==> src/rtl/scfifo_ver.sv <==
// scfifo_ver: single-clock FIFO, any depth >= 2, with normal or show-ahead read mode.
// Latency: flags/usedw follow the request edge by one cycle; normal-mode q 1 cycle after rdreq,
//   show-ahead q shows the head word as soon as empty drops.
// Backpressure: with checking on, wrreq is ignored while full and rdreq is ignored while empty.
//
// Ports:
//   clk          single clock, rising edge
//   reset_n      synchronous reset, active-low (wins over sclr)
//   sclr         synchronous clear, active-high
//   data/wrreq   write data and write request
//   rdreq        read request (normal) / pop acknowledge (show-ahead)
//   q            read data
//   empty, full  count == 0 / count == lpm_numwords
//   almost_full  count >= almost_full_value   (only with SCFIFO_ALMOST_FLAGS_EN, else 0)
//   almost_empty count <  almost_empty_value  (only with SCFIFO_ALMOST_FLAGS_EN, else 1)
//   usedw        low lpm_widthu bits of count (reads 0 when a power-of-two FIFO is full)
//
// Build option: define SCFIFO_ALMOST_FLAGS_EN to build the almost_full/almost_empty comparators.

module scfifo_ver #(
  parameter int    lpm_width          = 8,
  parameter int    lpm_numwords       = 16,
  parameter int    lpm_widthu         = 4,
  parameter string lpm_showahead      = "OFF",
  parameter string overflow_checking  = "ON",
  parameter string underflow_checking = "ON",
  parameter int    almost_full_value  = 12,
  parameter int    almost_empty_value = 4
) (
  input  logic                  clk,
  input  logic                  reset_n,
  input  logic                  sclr,
  input  logic [lpm_width-1:0]  data,
  input  logic                  wrreq,
  input  logic                  rdreq,
  output logic [lpm_width-1:0]  q,
  output logic                  empty,
  output logic                  full,
  output logic                  almost_full,
  output logic                  almost_empty,
  output logic [lpm_widthu-1:0] usedw
);

  localparam int CW = lpm_widthu + 1;

  localparam logic [CW-1:0]         CNT_FULL   = CW'(lpm_numwords);
  localparam logic [lpm_widthu-1:0] PTR_LAST   = lpm_widthu'(lpm_numwords - 1);
  localparam bit                    SHOW_AHEAD = (lpm_showahead == "ON");
  localparam bit                    OVF_OFF    = (overflow_checking == "OFF");
  localparam bit                    UDF_OFF    = (underflow_checking == "OFF");

  logic [lpm_width-1:0]  mem [lpm_numwords];
  logic [lpm_widthu-1:0] wr_ptr;
  logic [lpm_widthu-1:0] rd_ptr;
  logic [CW-1:0]         count;

  logic clr;
  logic wr_ena;
  logic rd_ena;
  logic wr_go;
  logic rd_go;

  // Pointers wrap explicitly at lpm_numwords-1 so non-power-of-two depths work.
  function automatic logic [lpm_widthu-1:0] ptr_inc(input logic [lpm_widthu-1:0] p);
    return (p == PTR_LAST) ? '0 : p + 1'b1;
  endfunction

  assign clr    = ~reset_n | sclr;
  assign wr_ena = wrreq & (~full  | OVF_OFF);
  assign rd_ena = rdreq & (~empty | UDF_OFF);
  // Requests arriving in a reset/clear cycle are dropped, memory included.
  assign wr_go  = wr_ena & ~clr;
  assign rd_go  = rd_ena & ~clr;

  always_ff @(posedge clk) begin
    if (clr) begin
      wr_ptr <= '0;
      rd_ptr <= '0;
      count  <= '0;
    end else begin
      if (wr_ena) wr_ptr <= ptr_inc(wr_ptr);
      if (rd_ena) rd_ptr <= ptr_inc(rd_ptr);
      // Count saturates so an unchecked overflow/underflow can never push it
      // outside 0..lpm_numwords; the stored data is then undefined anyway.
      if (wr_ena && !rd_ena && count != CNT_FULL) begin
        count <= count + 1'b1;
      end else if (rd_ena && !wr_ena && count != '0) begin
        count <= count - 1'b1;
      end
    end
  end

  // Storage carries no reset; only the pointers define what is valid.
  always_ff @(posedge clk) begin
    if (wr_go) mem[wr_ptr] <= data;
  end

  generate
    if (SHOW_AHEAD) begin : g_show_ahead
      // Head word is presented directly; rdreq only pops it.
      assign q = mem[rd_ptr];
    end else begin : g_normal
      logic [lpm_width-1:0] q_reg;

      always_ff @(posedge clk) begin
        if (clr) begin
          q_reg <= '0;
        end else if (rd_go) begin
          q_reg <= mem[rd_ptr];
        end
      end

      assign q = q_reg;
    end
  endgenerate

  // All status outputs decode the count register only, never the requests.
  assign empty = (count == '0);
  assign full  = (count == CNT_FULL);
  assign usedw = count[lpm_widthu-1:0];

`ifdef SCFIFO_ALMOST_FLAGS_EN
  assign almost_full  = (count >= CW'(almost_full_value));
  assign almost_empty = (count <  CW'(almost_empty_value));
`else
  assign almost_full  = 1'b0;
  assign almost_empty = 1'b1;
`endif

endmodule

==> config.mk <==
export PLATFORM = asap7
export DESIGN_NAME = scfifo_ver
export DESIGN_NICKNAME = d
export VERILOG_FILES = /design/src/rtl/scfifo_ver.sv
export SDC_FILE = /design/constraint.sdc
export NUM_CORES = 1
export LEC_CHECK = 0
export BUFFER_PORTS_ARGS = -buffer_cell BUFx2_ASAP7_75t_R
export CORE_MARGIN = 2
export CORE_UTILIZATION = 47
export CORNER = BC
export CTS_BUF_LIST = BUFx8_ASAP7_75t_R BUFx16f_ASAP7_75t_R
export CTS_CLUSTER_SIZE = 24
export DETAILED_ROUTE_END_ITERATION = 10
export PLACE_DENSITY = 0.65
export SLEW_MARGIN = 20
export SYNTH_ARGS = -nofsm -noshare
export SYNTH_HDL_FRONTEND = slang
export SYNTH_SLANG_ARGS = --single-unit
==> constraint.sdc <==
# times in ps, capacitances in fF
create_clock -name clk -period 650 [get_ports clk]
set_input_delay 65 -clock clk [delete_from_list [all_inputs] [get_ports clk]]
set_output_delay 65 -clock clk [all_outputs]
set_load 2 [all_outputs]
Word level (Yosys, flattened, before mapping)
Memory sizes are Yosys's and may differ from the RTL's. A register that Yosys moved wholly into a read port is not among the register bits.
Index checks and enable logic that the tools add are counted.
{"block": "totals", "memories": 1, "latchBits": 0, "regBits": 13, "inputBits": 13, "word_cells": 36, "mem_bits_ro": 0, "ram_bits": 128}
{"block": "classes", "bitwise": 9, "magnitude_cmp": 0, "reduce_logical": 9, "n_eq_ne": 4, "multipliers": 0, "shift": 0, "mux": 6, "n_div": 0, "n_addsub": 4}
{"memory": "mem", "depth": 16, "word_bits": 8, "rd": 1, "rd_clocked_by_memory_dff": 1, "wr": 1, "line": "52", "text": "logic [lpm_width-1:0] mem [lpm_numwords];"}
{"operator": "$mux W5", "count": 2}
{"operator": "$add A4 B1 Y4 const B", "count": 2}
{"operator": "$eq A4 B4 Y1 const B", "count": 2}
{"operator": "$mux W4", "count": 2}
{"operator": "$add A5 B1 Y5 const B", "count": 1}
{"operator": "$eq A5 B5 Y1 const B", "count": 1}
{"operator": "$logic_not A5 Y1", "count": 1}
{"operator": "$ne A5 B5 Y1 const B", "count": 1}
{"operator": "$reduce_bool A5 Y1", "count": 1}
{"operator": "$sub A5 B1 Y5 const B", "count": 1}
{"operator": "$and A1 B1 Y1", "count": 4}
{"operator": "$logic_and A1 B1 Y1", "count": 4}
{"operator": "$not A1 Y1", "count": 4}
{"operator": "$logic_not A1 Y1", "count": 2}
{"operator": "$mux W1", "count": 2}
{"operator": "$reduce_bool A2 Y1", "count": 1}
{"operator": "$or A1 B1 Y1", "count": 1}

Depth between registers and ports, before layout
Gate-level depths: netlist (run 1).
{"block": "logic_depth", "ltp_word": 8, "mapped_depth": 10, "ltp_nobuf": 9}

Worst setup path before layout (run 1)
Ideal clock, no wire load.
{"block": "synth_path", "kind": "register to register", "from": "register count[1]", "to": "register count[3]", "path_slack_ps": 394.0, "n_path_buf": 1, "period_less_slack_ps": 256.0, "arrival_time_ps": 244.3, "path_stages_with_launch": 11, "cell_sequence": "DFFHQNx1 -> AND4x2 -> AO21x1 -> BUFx2 -> AND2x2 -> MAJx2 -> FAx1 -> INVx1 -> AND3x1 -> OR3x1 -> AOI21x1"}
{"block": "synth_via", "elab_chain_cells": 7, "word_cells_on_any_way": 19, "classes_between": "2 x add/sub; 2 x eq/ne; 2 x mux; 4 x bitwise; 9 x reduce/logical"}
{"element": "from (decl)", "line": "55", "text": "logic [CW-1:0] count;"}
{"element": "from (signal assigned)", "line": "86", "text": "count <= count + 1'b1;"}
{"element": "from (signal assigned)", "line": "88", "text": "count <= count - 1'b1;"}
{"element": "branches (longest 7 deep; another with $sub A5 B1 Y5)"}
Parallel ways; which one is timed is not known. The select of a mux whose other input is x is not followed.
A chain may end at the register's enable or synchronous reset.

Final worst setup path (run 1)
Ends and elaborated chain as after synthesis.

==> impl_metrics.csv, run 1 <==
group,metric,value,unit
timing,whs,35.4,ps
synth,synthesis.nets,826,
timing,finalCriticalPeriod,275,ps
place,port_buffers,26,
layout,area.growth.synth_to_final,3.48,%
timing,fin_tns_setup,0,ps
synth,syn_area,106,µm²
cts,clkLatencyLatePin,59,ps
layout,layout_commonest_cell,"DFFHQNx1",
run,maxCapViolCount,0,
setup_path,path_class,"register to register",
floorplan,io_pins,29,
synth,syn_avg_cell_area,0.130,µm²
setup_path,worstSetupStartpointType,"register",
grt,grt_usage,6.49,%
grt,grt_max_degree,72,
grt,grt_pass1_wl,3.06,mm
timing,worstMarginPinSlew,216,ps
setup_path,cp.arrival,320,ps
setup_path,slowest_stage,"DFFHQNx1",
drt,vias_per_cell,7.34,
cts,tritoncts,"done",
worst_hold_path,hold_class,"primary input to register",
synth,synth_cell_types,33,
synth,ys_warn_count,1,
timing,setup_ws,375,ps
timing,rsz0062_at_grt,"false",
cts,cts.sinks,149,
drt,drt_wl_total,1.94,mm
synth,postSynthRegisterBits,149,
place,dp_hpwl,1.29,mm
setup_path,cpMostUsedCell,"AOI21x1",
floorplan,rows,54,
timing,slew_headroom,32.5,%
floorplan,start_util,48.6,%
cts,clkTransAtPathRegs,10,ps
cts,cts_hold_buf,0,
setup_path,critPathMaxStageDelay,53,ps
pwr,power_density,8210,nW/µm²
timing,max_freq,3630,MHz
timing,period_share,42.3,%
drt,drt-wirelength-per-cell,2.16,µm
layout,largest_reg_flops,128,
cts,cts_made_buffers,17,
place,gp_congestion,0.552,
synth,syn-instance-count,812,
setup_path,cp.required,695,ps
cts,cts_resized,0,
pwr,total_power,896,µW
floorplan,die-area,360,µm²
cts,cts-root-buf,"BUFx8",
drt,drt_first_iter_violations,210,
floorplan,core_area,217,µm²
floorplan,die_x,19.0,µm
floorplan,dieHeight,19.0,µm
grt,gr-total-overflow,0,
synth,seq_area_frac_synth,41.2,%
layout,drive_above_1_share,29.5,%
pwr,p_leak,73.0,nW
setup_path,cp_max_fo,14,
cts,clock_path_buffers,2,
drt,dr.pass1.iters,4,
setup_path,path_cells,"AND4x2 -> AOI21x1 -> AND2x2 -> MAJx2 -> FAx1 -> INVx1 -> AND3x1 -> OR3x1 -> AOI21x1",
drt,ant_nets,0,
layout,stdcell_area,109,µm²
place,place_ws,371,ps
pwr,ir_drop,3250,µV
timing,hold_viol_final,0,
run_status,status,"completed",
cts,post-cts-setup-buffer-count,0,
layout,diodes,0,
timing,setup_viol,0,
cts,htreeDepth,4,
drt,drc,0,
setup_path,endpoint_kind,"register",
layout,layout_common_cells,"DFFHQNx1 (147), NAND2x1 (128), AO21x1 (79)",
drt,num_vias,6599,
timing,fin_skew,5.08,ps
place,place_area,103,µm²
grt,grt_pass1_vias,6061,
layout,fin_nets,793,
timing,slew_violations,0,
critical path: cells and delay by family, from the launching register on:
kind                     cells  cell delay, ps
buffers and inverters        1               9
AO/OA/AOI/OAI                2              40
adder cells (fa/ha/maj)      2              43
flip-flops                   1              53
AND/OR/NAND/NOR              4             112
power by group:
part / switching [mW] / total (mW) / leakage, nW / internal [mW]
Combinational: 0.0388 / 0.0869 / 46.5 / 0.0481
Sequential: 0.0153 / 0.388 / 20.1 / 0.373
Clock: 0.154 / 0.421 / 6.39 / 0.267
path summary, 6_finish.rpt:
| kind | slack [ps] | depth (start not counted) | endpoint | startpoint |
|---|---|---|---|---|
| max | 375 | 9 | count[3] | count[1] |
| min | 35 | 3 | count[4] | rdreq |
| max reg2reg | 375 | 9 | count[3] | count[1] |
| min reg2reg | 35 | 1 | mem[6][3] | mem[6][3] |
final cells by class:
type | instances | area, µm²
clock buffers | 20 | 5.98
well taps | 108 | 3.15
multi-input cells | 508 | 50.6
inverters | 74 | 3.27
repair buffers | 27 | 1.98
tie cells | 2 | 0.0875
flip-flops and latches | 149 | 43.5
fillers | 1070 | 108
clock inverters | 11 | 0.671
per-layer routing:
metal	wire (µm)	vias up	global-route usage, %
M5	29	0	1.27
M7	0	-	0
M6	0	0	0
M4	122	35	2.04
M3	973	254	13.3
M1	-	2638	-
M2	816	3672	14.9
cells in the mapped netlist:
| cell type | count | area (µm²) |
|---|---|---|
| BUFx6f | 9 | 1.31 |
| TIEHIx1 | 1 | 0.0437 |
| AND5x2 | 2 | 0.583 |
| AND4x2 | 1 | 0.117 |
| FAx1 | 1 | 0.204 |
| DFFHQNx1 | 149 | 43.4 |
| BUFx3 | 15 | 1.31 |
| OA33x2 | 6 | 0.875 |
| OR4x1 | 3 | 0.306 |
| AO221x1 | 4 | 0.583 |
| AOI21x1 | 4 | 0.467 |
| INVx1 | 72 | 3.15 |
| BUFx4f | 4 | 0.467 |
| MAJx2 | 1 | 0.131 |
| AOI221x1 | 9 | 1.84 |
| OAI21x1 | 10 | 1.17 |
| OR3x1 | 14 | 1.22 |
| AO21x1 | 79 | 6.91 |
| OA211x2 | 57 | 6.65 |
| OR2x2 | 3 | 0.262 |
| BUFx2 | 44 | 3.21 |
| INVx2 | 2 | 0.117 |
| NOR2x1 | 58 | 5.07 |
| BUFx12f | 7 | 1.84 |
| OR5x1 | 8 | 0.933 |
| AND3x1 | 11 | 0.962 |
| OA21x2 | 68 | 6.94 |
| XNOR2x2 | 6 | 0.962 |
| AO21x2 | 1 | 0.102 |
| NAND2x1 | 128 | 11.2 |
| AND4x1 | 7 | 0.714 |
| TIELOx1 | 1 | 0.0437 |
| AND2x2 | 27 | 2.36 |
kinds of logic (layout without fill, tap and decap cells):
group	count (synthesis)	after routing	share of synthesized area [%]
other	2	2	0.0829
flip-flops	149	149	41.2
AO/OA/AOI/OAI	238	238	24.2
AND/OR/NAND/NOR	262	262	22.5
adder cells (fa/ha/maj)	2	2	0.318
buffers and inverters	153	132	10.8
XOR/XNOR	6	6	0.912
stage by stage:
step | util (%) | std cells
2_1_floorplan | - | 812
6_report | 50.2 | 899
5_1_grt | 50.2 | 899
3_3_place_gp | 47.2 | 868
3_5_place_dp | 47.2 | 868
4_1_cts | 50.2 | 899
Power figures use the tool's default switching activity.
==> inputs of run 2 (changes only) <==
--- a/config.mk
+++ b/config.mk
@@ -12,7 +12,7 @@
 export CTS_BUF_LIST = BUFx8_ASAP7_75t_R BUFx16f_ASAP7_75t_R
 export CTS_CLUSTER_SIZE = 24
 export DETAILED_ROUTE_END_ITERATION = 10
-export PLACE_DENSITY = 0.65
+export PLACE_DENSITY = 0.68
 export SLEW_MARGIN = 20
 export SYNTH_ARGS = -nofsm -noshare
 export SYNTH_HDL_FRONTEND = slang
==> constraint.sdc (replaced) <==
# times in ps, capacitances in fF
create_clock -name clk -period 230 [get_ports clk]
set_input_delay 23 -clock clk [delete_from_list [all_inputs] [get_ports clk]]
set_output_delay 23 -clock clk [all_outputs]
set_load 2 [all_outputs]
==> run 2 against run 1 <==
Global-route usage grew 0.26 points. Sequential share of layout area shrank 1.6 points. Die area is the same. Critical path depth is the same. Via count grew 3.6%. Critical path type unchanged. Total power grew to 3.0 times the previous value. Cell count grew 4.3%. Utilization grew 2.2 points. Maximum frequency grew 24%.
==> impl_metrics.csv, run 2 (same netlist as run 1, synthesis figures left out) <==
group,metric,value,unit
setup_path,cp_max_fo,7,
worst_hold_path,holdPathEnd,"count[3]",
setup_path,worstSetupStartpointType,"register",
setup_path,rr_worst_depth,9,
grt,grt_pass1_vias,6230,
cts,tritoncts,"done",
floorplan,die_x,19.0,µm
drt,num_vias,6835,
timing,rsz0062_at_grt,"false",
grt,gr-total-overflow,0,
floorplan,rows,54,
floorplan,die-area,360,µm²
cts,cts_resized,0,
setup_path,endpoint_kind,"register",
pwr,intPower,2.05,mW
cts,clkTransAtPathRegs,10,ps
place,place_ws,10.0,ps
cts,cts_hold_buf,8,
cts,cts.sinks,149,
worst_hold_path,hold_depth,3,
setup_path,path_class,"register to register",
setup_path,cp.arrival,270,ps
setup_path,r2r-end,"count[3]",
cts,clock_path_buffers,2,
timing,worstMarginPinSlew,81.4,ps
worst_hold_path,holdCritStartpoint,"reset_n",
drt,dr.pass1.iters,4,
floorplan,io_pins,29,
drt,drt_first_iter_violations,159,
pwr,combPwrFrac,9.9,%
timing,finalCriticalPeriod,222,ps
setup_path,cp.required,277,ps
layout,area.growth.synth_to_final,7.96,%
grt,grt_pass1_wl,3.18,mm
pwr,p_switching,616,µW
run,maxCapViolCount,0,
cts,htreeDepth,4,
cts,clkLatencyLatePin,62,ps
cts,cts-root-buf,"BUFx8",
pwr,swShare,23.1,%
pwr,p_leak,79.9,nW
floorplan,start_util,48.6,%
setup_path,r2r_start,"count[2]",
place,gp_congestion,0.568,
cts,cts_made_buffers,17,
worst_hold_path,hold_class,"primary input to register",
layout,finalCoreUtilization,52.4,%
drt,vias_per_cell,7.29,
place,dp_hpwl,1.40,mm
grt,grt_usage,6.75,%
grt,grt_max_degree,54,
pwr,seqPwrFrac,40.8,%
layout,layout_commonest_cell,"DFFHQNx1",
place,place_inst,897,
timing,slew_headroom,74.6,%
pwr,clkPwrFrac,49.3,%
floorplan,dieHeight,19.0,µm
layout,stdcell_count,938,
timing,setup_viol,0,
pwr,power_density,23400,nW/µm²
timing,fin_skew,5.58,ps
place,port_buffers,26,
drt,drt-wirelength-per-cell,2.18,µm
run_status,status,"completed",
drt,drt_wl_total,2.04,mm
pwr,total_power,2.67,mW
drt,ant_nets,0,
layout,largest_reg_flops,128,
layout,fin_nets,832,
layout,layout_common_cells,"DFFHQNx1 (145), NAND2x1 (128), AO21x1 (79)",
timing,setup_ws,7.68,ps
layout,drive_above_1_share,33.1,%
floorplan,core_area,217,µm²
pwr,ir_drop,9310,µV
cts,post-cts-setup-buffer-count,0,
layout,diodes,0,
timing,period_share,96.7,%
timing,slew_violations,0,
timing,hold_viol_final,0,
drt,drc,0,
timing,max_freq,4500,MHz
setup_path,r2r_setup_slack,8,ps
-- run 2: cell count changes in the layout (fill, tap and decap cells not counted), moves of 2 or more --
cell / change
BUFx6f: +10
BUFx16f: +3
DFFHQNx1: -2
BUFx2: +10
BUFx3: +19
DFFHQNx2: +2
INVx3: -3
INVx5: +2
-- run 2: area by class of cell --
class / count / area [µm²]
clock buffer: 22 / 6.77
timing repair buffer: 66 / 5.83
fill: 1056 / 103
clock inverter: 9 / 0.671
multi-input combinational: 508 / 50.6
sequential: 149 / 43.5
inverter: 74 / 3.27
tie: 2 / 0.0875
tap: 108 / 3.15
-- run 2: worst max-delay path: stages (launching register included) --
cell      delay (ps)
DFFHQNx2          41
AND4x2            37
AOI21x1           15
AND2x4            20
MAJx2             21
FAx1              20
INVx1              9
AND3x1            15
OR3x1             23
AOI21x1            8
-- run 2: worst max path at each step --
stage	start	endpoint	slack [ps]	cells past startpoint
floorplan	count[2]	count[3]	-16	10
global placement	count[2]	count[3]	13	9
detailed placement	count[1]	count[3]	10	9
CTS	count[2]	count[3]	9	9
global route	count[2]	count[3]	2	9
finish	count[2]	count[3]	8	9
-- run 2: per-stage QoR --
step / hold slack, ps / setup TNS (ps) / area, µm²
finish: 6.27 / 0 / 114
global route: 5.38 / 0 / 114
CTS: 0.0430 / 0 / 114
detailed placement: 35.1 / 0 / 106
global placement: 34.8 / 0 / 106
floorplan: 26.6 / -15.6 / 106
-- run 2: metal layers --
metal,wire (µm),GRT usage (%),up-vias
M3,1030,13.8,322
M4,161,2.04,28
M1,-,-,2716
M5,34,1.26,0
M2,822,15.6,3769
M7,0,0,-
M6,0,0,0
-- run 2: power groups by stage --
stage / sequential [mW] / combinational (mW) / clock, mW
6_report: 1.09 / 0.265 / 1.31
5_1_grt: 1.09 / 0.277 / 1.35
4_1_cts: 1.09 / 0.265 / 1.32
3_5_place_dp: 1.12 / 0.260 / 0
3_3_place_gp: 1.12 / 0.258 / 0
2_1_floorplan: 1.12 / 0.232 / 0
==> inputs of run 3 (changes only) <==
==> constraint.sdc (replaced) <==
# times in ps, capacitances in fF
create_clock -name clk -period 200 [get_ports clk]
set_input_delay 20 -clock clk [delete_from_list [all_inputs] [get_ports clk]]
set_output_delay 20 -clock clk [all_outputs]
set_load 2 [all_outputs]
==> run 3 against run 2 <==
The run now ends with setup timing unresolved. Critical path type unchanged. Total power increased by 19%. Die area did not move. Clock power grew 22%. Worst setup slack worse by 15 ps. Clock skew rose by 5.8 ps. Non-clock buffer count increased by 16. Design area increased by 3.1%. Highest routed layer unchanged. Via count up 0.92%. Utilization increased by 1.6 points. Critical path depth is the same. Global-route usage about the same. Combinational power increased by 20%.
==> impl_metrics.csv, run 3 (same netlist as run 1, synthesis figures left out) <==
group,metric,value,unit
worst_hold_path,holdCritStartpoint,"sclr",
timing,rsz0062_at_grt,"true",
timing,fin_tns_setup,-10.4,ps
grt,grt_pass1_vias,6372,
setup_path,worstSetupStartpointType,"register",
floorplan,io_pins,29,
drt,drt_wl_total,2.00,mm
setup_path,cp.arrival,258,ps
worst_hold_path,holdPathEnd,"count[3]",
layout,finalCoreUtilization,54.0,%
run_status,status,"finished with violations",
cts,cts.sinks,149,
pwr,ir_drop,10600,µV
drt,ant_nets,0,
pwr,power_density,27000,nW/µm²
setup_path,r2r_start,"count[1]",
setup_path,r2r-end,"count[3]",
cts,tritoncts,"done",
layout,largest_reg_flops,128,
setup_path,endpoint_kind,"register",
cts,clkTransAtPathRegs,10,ps
drt,drt-wirelength-per-cell,2.10,µm
cts,clock_path_buffers,2,
pwr,p_leak,84.8,nW
setup_path,cp.required,251,ps
drt,num_vias,6898,
floorplan,die-area,360,µm²
timing,worstMarginPinSlew,64.9,ps
timing,setup_viol,3,
drt,drc,0,
timing,max_freq,4830,MHz
setup_path,path_class,"register to register",
worst_hold_path,hold_class,"primary input to register",
floorplan,rows,54,
cts,clkLatencyLatePin,64,ps
grt,grt_usage,6.71,%
timing,period_share,103,%
floorplan,dieHeight,19.0,µm
setup_path,path_cells,"AND4x2 -> AOI21x1 -> AND2x4 -> MAJx2 -> FAx1 -> INVx1 -> AND3x1 -> OR3x1 -> AOI21x1",
place,gp_congestion,0.548,
pwr,total_power,3.17,mW
floorplan,core_area,217,µm²
floorplan,start_util,48.6,%
layout,layout_common_cells,"DFFHQNx1 (144), NAND2x1 (113), AO21x1 (79)",
grt,grt_max_degree,32,
timing,fin_skew,11.4,ps
grt,gr-total-overflow,0,
timing,whs,0.144,ps
floorplan,die_x,19.0,µm
timing,slew_violations,0,
drt,dr.pass1.iters,3,
place,dp_hpwl,1.39,mm
drt,drt_first_iter_violations,117,
worst_hold_path,hold_depth,4,
layout,fillers,1053,
setup_path,cp_max_fo,4,
layout,layout_commonest_cell,"DFFHQNx1",
drt,vias_per_cell,7.22,
setup_path,r2r_setup_slack,-7,ps
setup_path,cpMostUsedCell,"AOI21x1",
layout,area.growth.synth_to_final,11.3,%
place,port_buffers,26,
setup_path,rr_worst_depth,9,
timing,finalCriticalPeriod,207,ps
run,maxCapViolCount,0,
layout,fin_nets,848,
timing,hold_viol_final,0,
run_status,violations,"setup timing",
setup_path,slowest_stage,"DFFHQNx2",
timing,setup_ws,-6.85,ps
cts,cts-root-buf,"BUFx8",
grt,grt_pass1_wl,3.17,mm
cts,cts_made_buffers,17,
layout,diodes,0,
timing,slew_headroom,79.7,%
cts,htreeDepth,4,
setup_path,critPathMaxStageDelay,41,ps
layout,drive_above_1_share,36.5,%
run 3: worst max-delay path by stage:
| stage | startpoint | to | slack (ps) | cells after the start |
|---|---|---|---|---|
| 2_1_floorplan | count[2] | count[3] | -46 | 10 |
| 3_3_place_gp | count[2] | count[3] | -6 | 9 |
| 3_5_place_dp | count[2] | count[3] | -9 | 9 |
| 4_1_cts | count[1] | count[3] | -7 | 9 |
| 5_1_grt | count[1] | count[3] | -11 | 9 |
| 6_report | count[1] | count[3] | -7 | 9 |
run 3: per-layer routing:
layer  GRT usage [%]  up-vias  wire length [µm]
M1                 -     2749                 -
M2              14.7     3829               790
M3              14.3      282              1030
M4              1.82       38               131
M5              1.69        0                44
M6                 0        0                 0
M7                 0        -                 0
run 3: critical path, delay by kind of cell, from the launching register on:
kind	cells	cell delay, ps
AND/OR/NAND/NOR	4	86
flip-flops	1	41
adder cells (fa/ha/maj)	2	39
AO/OA/AOI/OAI	2	20
buffers and inverters	1	9
run 3: repair_timing:
action                     in CTS  in global routing
hold endpoints to repair      120                  0
setup buffers                   1                  0
pin swaps                       6                  1
setup endpoints to repair       3                 52
hold buffers                   12                  0
gates resized for setup         2                  1
run 3: through the flow:
stage | instance area (µm²) | instances | setup WS (ps)
after global placement | 109 | 911 | -5.83
after detailed placement | 109 | 911 | -9.47
after floorplan | 107 | 812 | -45.5
final | 117 | 955 | -6.85
after global routing | 117 | 955 | -11.2
after CTS | 117 | 956 | -6.67
run 3: report_power, final:
group	internal, mW	leakage [nW]	total [mW]	switching, mW
combinational	0.175	56.7	0.318	0.142
clock	1.07	7.80	1.60	0.532
sequential	1.21	20.2	1.25	0.0431
run 3: cell type report:
cell class	count	area [µm²]	share of cell area, %
clock buffer	25	7.44	6.33
clock inverter	7	0.510	0.435
inverter	74	3.28	2.79
multi-input combinational	508	51.5	43.9
sequential	149	43.5	37.1
tap	108	3.15	2.68
tie	2	0.0875	0.0745
timing repair buffer	82	7.90	6.73
